$ cat src/rtl/target_frame_parser.sv
// -----------------------------------------------------------------------------
// target_frame_parser
//
// Assembles 11-byte command frames from the UART byte stream and publishes
// the four 16-bit flight targets when the header and additive checksum match.
//
// Frame: HDR0 HDR1 P0 P1 P2 P3 P4 P5 P6 P7 CS, where CS = (P0+...+P7) mod 256.
// Payload is big-endian: height={P0,P1}, pitch={P2,P3}, roll={P4,P5},
// yaw={P6,P7}.
//
// A valid frame is first copied into a shadow register. The shadow is then
// published to target_* when update_hold is low. A frame that completes
// while update_hold is high stays pending until hold is released. If a newer
// valid frame arrives first, it replaces the pending one.
//
// Ports:
//   clk            system clock
//   rst_n          asynchronous reset, active-HIGH (1 = in reset)
//   rx_data[7:0]   received byte, qualified by rx_valid
//   rx_valid       one-cycle strobe per received byte
//   update_hold    1 = controller is reading targets; defer publication
//   target_renew   one-cycle pulse; target_* were updated this cycle
//   target_height  height target
//   target_pitch   pitch target (two's complement)
//   target_roll    roll target (two's complement)
//   target_yaw     yaw target (two's complement)
//   frame_err      one-cycle pulse on checksum failure or inter-byte timeout
//   err_cnt[7:0]   saturating count of frame_err pulses
// -----------------------------------------------------------------------------
module target_frame_parser #(
    parameter int unsigned TIMEOUT_CYC = 500000,
    parameter logic [7:0]  HDR0        = 8'hAA,
    parameter logic [7:0]  HDR1        = 8'h55
) (
    input  logic        clk,
    input  logic        rst_n,
    input  logic [7:0]  rx_data,
    input  logic        rx_valid,
    input  logic        update_hold,
    output logic        target_renew,
    output logic [15:0] target_height,
    output logic [15:0] target_pitch,
    output logic [15:0] target_roll,
    output logic [15:0] target_yaw,
    output logic        frame_err,
    output logic [7:0]  err_cnt
);

    localparam int TW = $clog2(TIMEOUT_CYC + 1);

    typedef enum logic [1:0] {
        WAIT_H0,
        WAIT_H1,
        PAYLOAD,
        CHECK
    } state_t;

    state_t         state;
    logic [2:0]     idx;
    logic [7:0]     sum;
    logic [63:0]    pay_sr;    // P0 ends up in [63:56], P7 in [7:0]
    logic [63:0]    shadow;
    logic           pending;
    logic [TW-1:0]  tmo_cnt;

    logic           timeout_hit;
    state_t         byte_st;
    logic           cs_ok;
    logic           cs_bad;
    logic           err_now;

    // The timeout takes priority over a byte that arrives on the same edge.
    // That byte is then interpreted as if the parser were already idle.
    always_comb begin
        timeout_hit = (state != WAIT_H0) && (tmo_cnt == TW'(TIMEOUT_CYC - 1));
        byte_st     = timeout_hit ? WAIT_H0 : state;
        cs_ok       = rx_valid && (byte_st == CHECK) && (rx_data == sum);
        cs_bad      = rx_valid && (byte_st == CHECK) && (rx_data != sum);
        err_now     = timeout_hit || cs_bad;
    end

    // NOTE: rst_n is active-high here. The sensitivity list uses posedge,
    // and the reset branch is taken when rst_n == 1.
    always_ff @(posedge clk or posedge rst_n) begin
        if (rst_n) begin
            state         <= WAIT_H0;
            idx           <= '0;
            sum           <= '0;
            pay_sr        <= '0;
            shadow        <= '0;
            pending       <= 1'b0;
            tmo_cnt       <= '0;
            target_renew  <= 1'b0;
            target_height <= '0;
            target_pitch  <= '0;
            target_roll   <= '0;
            target_yaw    <= '0;
            frame_err     <= 1'b0;
            err_cnt       <= '0;
        end else begin
            // NOTE: every register here uses non-blocking assignments. Later
            // statements in this block therefore see the pre-edge values,
            // and a later assignment overrides an earlier default.
            target_renew <= 1'b0;
            frame_err    <= err_now;

            // Count idle cycles inside a frame.
            if (rx_valid || (state == WAIT_H0) || timeout_hit)
                tmo_cnt <= '0;
            else
                tmo_cnt <= tmo_cnt + TW'(1);

            if (timeout_hit)
                state <= WAIT_H0;

            if (rx_valid) begin
                case (byte_st)
                    WAIT_H0: begin
                        state <= (rx_data == HDR0) ? WAIT_H1 : WAIT_H0;
                    end
                    WAIT_H1: begin
                        if (rx_data == HDR1) begin
                            state <= PAYLOAD;
                            idx   <= '0;
                            sum   <= '0;
                        end else if (rx_data == HDR0) begin
                            state <= WAIT_H1;   // resync on a repeated HDR0
                        end else begin
                            state <= WAIT_H0;
                        end
                    end
                    PAYLOAD: begin
                        // Header values are ordinary data inside the payload.
                        pay_sr <= {pay_sr[55:0], rx_data};
                        sum    <= sum + rx_data;
                        idx    <= idx + 3'd1;
                        if (idx == 3'd7)
                            state <= CHECK;
                    end
                    CHECK: begin
                        state <= WAIT_H0;
                    end
                    default: state <= WAIT_H0;
                endcase
            end

            // A frame completing this edge is published directly when hold
            // is low, giving a single renew. It also supersedes any older
            // pending frame.
            if (cs_ok) begin
                shadow <= pay_sr;
                if (!update_hold) begin
                    target_height <= pay_sr[63:48];
                    target_pitch  <= pay_sr[47:32];
                    target_roll   <= pay_sr[31:16];
                    target_yaw    <= pay_sr[15:0];
                    target_renew  <= 1'b1;
                    pending       <= 1'b0;
                end else begin
                    pending <= 1'b1;
                end
            end else if (pending && !update_hold) begin
                target_height <= shadow[63:48];
                target_pitch  <= shadow[47:32];
                target_roll   <= shadow[31:16];
                target_yaw    <= shadow[15:0];
                target_renew  <= 1'b1;
                pending       <= 1'b0;
            end

            if (err_now && (err_cnt != 8'hFF))
                err_cnt <= err_cnt + 8'd1;
        end
    end

endmodule

$ cat config.mk
export PLATFORM = asap7
export DESIGN_NAME = target_frame_parser
export DESIGN_NICKNAME = d
export VERILOG_FILES = /design/src/rtl/target_frame_parser.sv
export SDC_FILE = /design/constraint.sdc
export NUM_CORES = 1
export LEC_CHECK = 0
export BUFFER_PORTS_ARGS = -buffer_cell BUFx3_ASAP7_75t_R
export CAP_MARGIN = 25
export CELL_PAD_IN_SITES_DETAIL_PLACEMENT = 1
export CELL_PAD_IN_SITES_GLOBAL_PLACEMENT = 2
export CORE_MARGIN = 1
export CORE_UTILIZATION = 39
export CORNER = TC
export DETAILED_ROUTE_END_ITERATION = 12
export PLACE_DENSITY_LB_ADDON = 0.1
export SYNTH_ARGS = -nofsm -noshare
export SYNTH_HDL_FRONTEND = slang
export SYNTH_SLANG_ARGS = --single-unit
$ cat constraint.sdc
# times in ps, capacitances in fF
create_clock -name clk -period 750 [get_ports clk]
set_clock_uncertainty 15 [all_clocks]
set_input_delay 75 -clock clk [delete_from_list [all_inputs] [get_ports clk]]
set_output_delay 75 -clock clk [all_outputs]
set_load 0.5 [all_outputs]
## Word level (Yosys, flattened, before mapping)

Cells that the tools add are included.

- Register bits: 235
- Latch bits: 0
- RAM bits: 0
- Memory bits (read-only): 0
- Input bits: 12
- Output and inout port bits: 74
- Memories: 0

- Add/subtract/negate cells: 4
- $mul: 0
- Div/mod/pow operators: 0
- Magnitude comparators: 0
- Equality and inequality tests: 12
- Shifts and indexed selects: 0
- Muxes and demuxes: 29
- Bitwise gates (word level): 0
- Reductions and logical operators: 18

Operators by type and width:

| cell | number |
|---|---|
| two-way mux 16 bit | 12 |
| adder 19 x 1 -> 19 bit, second input constant | 1 |
| equality test 19 bit, second input constant | 1 |
| two-way mux 19 bit | 1 |
| case mux 8 bit (2 select lines) | 1 |
| adder 8 x 1 -> 8 bit, second input constant | 1 |
| adder 8 bit | 1 |
| equality test 8 x 7 -> 1 bit, second input constant | 1 |
| equality test 8 bit | 1 |
| equality test 8 bit, second input constant | 1 |
| two-way mux 2 bit | 4 |
| two-way mux 8 bit | 1 |
| inequality test 8 bit | 1 |
| inequality test 8 bit, second input constant | 1 |
| case mux 2 bit (4 select lines) | 1 |
| two-way mux 1 bit | 7 |
| logical AND 1 bit | 6 |
| case mux 3 bit (2 select lines) | 1 |
| nonzero test 2 bit | 3 |
| equality test 2 bit, second input constant | 2 |
| zero test 2 bit | 2 |
| inequality test 2 bit, second input constant | 2 |
| AND reduction 2 bit | 2 |
| adder 3 x 1 -> 3 bit, second input constant | 1 |
| 6 further kinds | 8 |

## Longest topological paths before layout

Gate-level depths: netlist (run 1).

- Depth after elaboration: 8
- Depth in mapped cells: 11
- Mapped depth without buffers: 11

## Worst setup path after synthesis (run 1)

No wires, ideal clock.

- Path type: input -> register
- From: input rx_data[0]
- To: register sum[7]
- Library setup time: 18.9 ps
- Data arrival time: 377.5 ps
- Data required time: 716.1 ps
- Slack: 338.6 ps
- Stages: 11
- Path buffers: 1
- Cells stage by stage: BUFx2 -> NAND2x1 -> FAx1 -> MAJx2 -> MAJx2 -> FAx1 -> MAJx2 -> MAJx2 -> XNOR2x2 -> OAI21x1 -> OA21x2

- Longest elaborated chain between the ends: 3

Ends and longest elaborated chain:

| what | line | text |
|---|---|---|
| start, declared | 37 | `input logic [7:0] rx_data,` |
| branches (longest 3 deep; another with adder 8 bit) | -- |  |
| end signal, assigned | 135 | `sum <= sum + rx_data;` |
| end, declared | 60 | `logic [7:0] sum;` |

Parallel ways; which one is timed is not known.
A chain may end at the register's enable or synchronous reset.

## Worst setup path in the final report (run 1)

- From: register sum[5]
- To: register target_roll[13]

- Longest elaborated chain between the ends: 4

Ends and longest elaborated chain:

| what | line | text |
|---|---|---|
| equality test 8 bit (*) | 77 | `cs_ok = rx_valid && (byte_st == CHECK) && (rx_data == sum);` |
| logical AND 1 bit (*) | 77 |  |
| inequality test 2 bit (no line) / nonzero test 2 bit (equally long branches) | -- |  |
| AND reduction 2 bit (no line) | -- |  |
| end signal, assigned | 155 | `target_roll <= pay_sr[31:16];` |
| end signal, assigned | 165 | `target_roll <= shadow[31:16];` |
| end, declared | 43 | `output logic [15:0] target_roll,` |

Every way passes the cells marked *; elsewhere a longest branch is shown, timed or not.

==> results of run 1 <==
## power by group
part / internal [mW] / switching (mW)
Combinational: 0.0923 / 0.0834
Sequential: 0.424 / 0.0855
Clock: 0.198 / 0.134
## cells in the mapped netlist (5+ instances only)
master,count
DFFASRHQNx1,235
AOI21x1,123
AND3x1,85
OR3x1,11
AND5x1,5
BUFx3,22
NOR2x1,8
BUFx2,43
XOR2x2,11
OAI22x1,66
OR2x2,6
OA22x2,64
NAND2x1,26
BUFx4f,7
AND2x2,62
OA21x2,13
INVx1,99
OAI21x1,9
AO21x1,10
AND4x1,10
XNOR2x2,10
## metrics by stage
| step | utilization, % | hold WS, ps |
|---|---|---|
| 2_1_floorplan | - | 40.1 |
| 3_3_place_gp | 43.6 | 42.2 |
| 3_5_place_dp | 43.8 | 42.1 |
| 4_1_cts | 46.0 | 0.255 |
| 5_1_grt | 46.2 | 5.14 |
| 6_report | 46.2 | 11.9 |
## how the worst min path moves through the flow
| stage | start | end | slack, ps |
|---|---|---|---|
| finish | rx_data[2] | sum[2] | 12 |
| global placement | target_yaw[5] | target_yaw[5] | 42 |
| floorplan | target_height[0] | target_height[0] | 40 |
| detailed placement | target_yaw[3] | target_yaw[3] | 42 |
| CTS | rx_data[4] | pay_sr[4] | 0.3 |
| global route | rx_data[2] | sum[2] | 5 |
## placed cells by master (no fill, tap or decap), types with 2 or more instances in the layout
master / instances
DFFASRHQNx1: 235
TIEHIx1: 235
AOI21x1: 123
INVx1: 98
BUFx3: 95
AND3x1: 85
OAI22x1: 66
OA22x2: 64
AND2x2: 62
BUFx8: 38
BUFx2: 34
NAND2x1: 26
OA21x2: 13
XOR2x2: 11
OR3x1: 11
AND4x1: 10
XNOR2x2: 10
AO21x1: 9
OAI21x1: 9
NOR2x1: 8
OR2x2: 6
AND5x1: 5
OR4x1: 4
MAJx2: 4
FAx1: 4
OR5x1: 3
AO22x1: 3
BUFx4: 3
NAND2x2: 2
BUFx10: 2
BUFx16f: 2
BUFx6f: 2
## worst min-delay path: cells and delay by family
kind	cells	cell delay, ps
compound gates	1	10
buf+inv	2	35
fa+ha+maj	1	22
## layer usage
metal | GRT usage (%) | vias to the layer above | wire length [um]
M6 | 0 | 0 | 0
M1 | - | 3677 | -
M4 | 1.59 | 108 | 177
M5 | 1.94 | 0 | 96
M2 | 19.6 | 6130 | 1390
M3 | 17.4 | 356 | 1760
M7 | 0 | - | 0
## cell type report
type	count	share of cell area (%)
clock buffer	54	4.23
sequential	235	46.9
inverter	99	2.30
multi-input combinational	545	32.8
tie	235	5.41
tap	150	2.30
timing repair buffer	123	6.05
## flip-flops by register name, indices dropped and copies added, names as in the netlist
signal / flops
err_cnt: 8
frame_err: 1
idx: 3
pay_sr: 64
pending: 1
shadow: 64
state: 2
sum: 8
target_height: 16
target_pitch: 16
target_renew: 1
target_roll: 16
target_yaw: 16
tmo_cnt: 19
## kinds of logic (layout without fill, tap and decap cells)
family	Yosys count	in the layout	synth area share, %
flops	235	235	55.0
buf+inv	173	276	6.48
compound gates	289	289	22.9
simple gates	227	227	12.7
xor+xnor	21	21	2.08
other cells	1	235	0.0270
fa+ha+maj	8	8	0.828
==> results.ini, run 1 <==
[status]
status = finished, final reports clean

[sta]
setup_viol = 0
rsz0062_at_grt = no
tns_ps = 0
period_minus_slack_ps = 539
fin_crit_sh_pct = 71.9
drv_slew = 0
timing.slew.headroom_pct = 20.5
fmax_mhz = 1860
fin_ws_ps = 211
worstMarginPinSlew_ps = 254
finalHoldViolations = 0

[power_and_ir_drop]
leakagePower_nw = 145
p_total_mw = 1.02
peakVddDrop_uv = 1590
power.density_mw_per_mm2 = 5350

[routing]
postRouteWirelength_um = 3430
post_drt_wl_per_cell_um = 2.38
vias = 10300
firstDrtPassIters = 3
drc = 0
drtAntennaViolNets = 0
drtIter0Drc = 151
vias_per_cell = 7.13

[yosys]
ys.flop_type = DFFASRHQNx1
synth-seq-cells = 235
yosysTopAreaCell = DFFASRHQNx1
synth_cell_types = 35
synth-seq-area-share_pct = 55.0
avgSynthCellArea_sq_um = 0.170
netlist_top_cells_area = DFFASRHQNx1 55%, AOI21x1 8.9%, OAI22x1 5.9%
async_flop_share_pct = 100
synth_area_sq_um = 162
yosys_warnings = 1
netlist_instances = 954
synth_top_area_share_pct = 55.0

[place]
gp_congestion = 0.536
dpl_cell_area_sq_um = 180
dp.cells = 1364
place_ws_ps = 230
hpwl_um = 2120
port_buffers = 85

[cts]
cts_resized = 0
root_buffer = BUFx4
cts_buffers = 30
clock_path_buffers = 3
htree_levels = 1
cts.sinks = 235
cts-hold-fix-buffers = 18
clkTransAtPathRegs_ps = 15
cts_setup_buffers = 0
clk_latency_ps = 103
tritoncts = built

[global_routing]
grt_pass1_wl_um = 5460
grt_usage_pct = 8.30
grt_pass1_vias = 9828
grt_max_degree = 130
grt.overflow.total = 0

[setup_path]
critical_path_class = reg2reg
r2r.worst_path.cells = 7
critPathCaptureType = flip-flop
crit_family = simple AND/OR/NAND/NOR gates
critPathMostFrequentCell = AND4x1
rrSetupSlack_ps = 211
critPathSlowestCell = AND4x1
cp_num_buf_inv = 1
worstSetupStartpointType = flip-flop
critical_path_depth = 7
worstPathArrival_ps = 599
critPathLaunch = sum[5]
timing.rr.start = sum[5]
crit_chain = XOR2x2, AND4x1, AND4x1, NAND2x2, BUFx6f, OA22x2, OAI22x1
r2r_end = target_roll[13]
cp_max_fo = 129
slowest_delay_ps = 112
endpoint = target_roll[13]
critPathRequiredTime_ps = 810

[run]
drv_cap = 0

[finish]
multi_input_area_sq_um = 62.4
drive_gt1_share_pct = 27.5
register_area_sq_um = 89.1
area_growth_pct = 17.3
antenna_cells = 0
nFillCells = 2494
nets = 1285
stdcell_area_sq_um = 190
final_cells = 1441

[floorplanning]
die_width_um = 22.4
start_util_pct = 39.4
core_sq_um = 411
die_h_um = 22.4
io_pins = 86
rows = 75
die_area_sq_um = 501

[min_path]
hold_class = in2reg
min_path_cells = 4

Note: power is estimated with default switching activity, not from simulation.
==> run 2: changes to the inputs <==
- clock period: 750 -> 450 ps (I/O delays scaled with it)
==> run 2 against run 1 <==
Against the previous run: the run now ends with setup timing unresolved; sequential power is 66% higher; sequential share of layout area is 0.69 points lower; via count is 3.0% higher; final cell count is 2.8% higher; combinational power is 81% higher; critical path type unchanged; worst hold slack worse by 4.0 ps; non-clock buffer count is 40 higher.
==> results.ini, run 2 (same netlist as run 1, synthesis figures left out) <==
[sta]
fin_crit_sh_pct = 103
worstMarginPinSlew_ps = 269
drv_slew = 0
whs_ps = 7.89
finalHoldViolations = 0
setup_viol = 16
fin_ws_ps = -11.8
fmax_mhz = 2170
rsz0062_at_grt = no
period_minus_slack_ps = 462
timing.slew.headroom_pct = 16.0

[floorplanning]
die_area_sq_um = 501
rows = 75
io_pins = 86
start_util_pct = 39.4
die_h_um = 22.4
die_width_um = 22.4
core_sq_um = 411

[finish]
multi_input_area_sq_um = 62.4
nFillCells = 2548
final_cell_mix = 235 x DFFASRHQNx1, 235 x TIEHIx1, 123 x AOI21x1, 113 x BUFx3, 98 x INVx1
register_area_sq_um = 89.1
final_cells = 1481
nets = 1325
reg.largest.list = pay_sr: 64 flops, shadow: 64 flops, tmo_cnt: 19 flops
antenna_cells = 0
area_growth_pct = 19.1
drive_gt1_share_pct = 29.9

[power_and_ir_drop]
leakagePower_nw = 150
power.density_mw_per_mm2 = 8830
peakVddDrop_uv = 2770

[setup_path]
timing.rr.start = state[0]
crit_chain = AND2x2, OR4x1, OR5x2, NAND2x2, BUFx10, OA22x2, OAI22x1, BUFx2
critPathLaunch = state[0]
slowest_delay_ps = 72
critical_path_class = reg2reg
critPathRequiredTime_ps = 529
critPathCaptureType = flip-flop
critPathSlowestCell = OR5x2
worstSetupStartpointType = flip-flop
worstPathArrival_ps = 541
cp_max_fo = 105

[min_path]
hold_class = in2reg
hp-start = rx_data[4]

[place]
hpwl_um = 2210
gp_congestion = 0.543
port_buffers = 85
dp.cells = 1374

[global_routing]
grt_max_degree = 106
grt.overflow.total = 0
grt_pass1_vias = 9852
grt_pass1_wl_um = 5550
grt_usage_pct = 8.52

[routing]
firstDrtPassIters = 4
drtAntennaViolNets = 0
vias_per_cell = 7.15
drtIter0Drc = 191
drc = 0
postRouteWirelength_um = 3580
post_drt_wl_per_cell_um = 2.42
vias = 10600

[status]
status = complete, but fails checks
violations = setup timing

[cts]
root_buffer = BUFx4
clk_latency_ps = 104
cts_buffers = 30
tritoncts = built
clkTransAtPathRegs_ps = 16
cts.sinks = 235
clock_path_buffers = 3
htree_levels = 1

[run]
drv_cap = 0

==> run 2: cell types whose count changed in the layout (fill, tap and decap cells not counted), moves of 2 or more <==
| cell | previous run | this run |
|---|---|---|
| BUFx3 | 95 | 113 |
| BUFx2 | 34 | 52 |
| BUFx16f | 2 | 0 |
| OR5x2 | 1 | 3 |
| BUFx6f | 2 | 8 |
| OR5x1 | 3 | 1 |
==> run 2: power breakdown <==
part	internal, mW	leakage (nW)	switching [mW]
clock	0.316	10.2	0.223
combinational	0.169	94.8	0.149
sequential	0.707	45.0	0.141
==> run 2: metrics by stage <==
| stage | setup WS (ps) | setup TNS [ps] | cell area (sq um) | util (%) | power, mW |
|---|---|---|---|---|---|
| after floorplan | 67.8 | 0 | 172 | - | 1.07 |
| after global placement | 45.7 | 0 | 181 | 44.0 | 1.16 |
| after detailed placement | 41.6 | 0 | 181 | 44.0 | 1.16 |
| after CTS | 18.0 | 0 | 192 | 46.6 | 1.71 |
| after global routing | 0.841 | 0 | 193 | 46.9 | 1.77 |
| final | -11.8 | -101 | 193 | 46.9 | 1.70 |
==> run 2: per-layer routing <==
metal | up-vias | routed length (um) | track usage [%]
M2 | 6323 | 1450 | 20.4
M4 | 101 | 190 | 1.79
M7 | - | 0 | 0
M5 | 0 | 107 | 1.78
M1 | 3758 | - | -
M6 | 0 | 0 | 0
M3 | 400 | 1830 | 17.7
==> run 2: layout make-up <==
cell class / instances / area share (%)
Clock buffer: 53 / 4.01
Clock inverter: 1 / 0.0378
Inverter: 99 / 2.28
Multi-Input combinational cell: 545 / 32.4
Sequential cell: 235 / 46.2
Tap cell: 150 / 2.27
Tie cell: 235 / 5.33
Timing Repair Buffer: 163 / 7.52
==> run 2: timing repair <==
item,in CTS,in global routing
resized for setup,0,3
hold buffers,39,0
hold endpoints to repair,131,0
setup buffers,0,14
endpoints found under the setup margin,0,27
==> run 2: final timing paths <==
path / end / slack [ps] / cells after the start
min: sum[4] / 8 / 5
min reg2reg: target_pitch[3] / 42 / 1
min in group asynchronous: target_yaw[1] / 16 / 6
max: target_pitch[7] / -12 / 8
max in group asynchronous: pending / 274 / 7
max reg2reg: target_pitch[7] / -12 / 8
==> run 2: critical path, delay by kind of cell, from the launching register on <==
kind | cells | cell delay, ps
buf+inv | 2 | 62
simple gates | 4 | 161
compound gates | 2 | 72
flops | 1 | 61
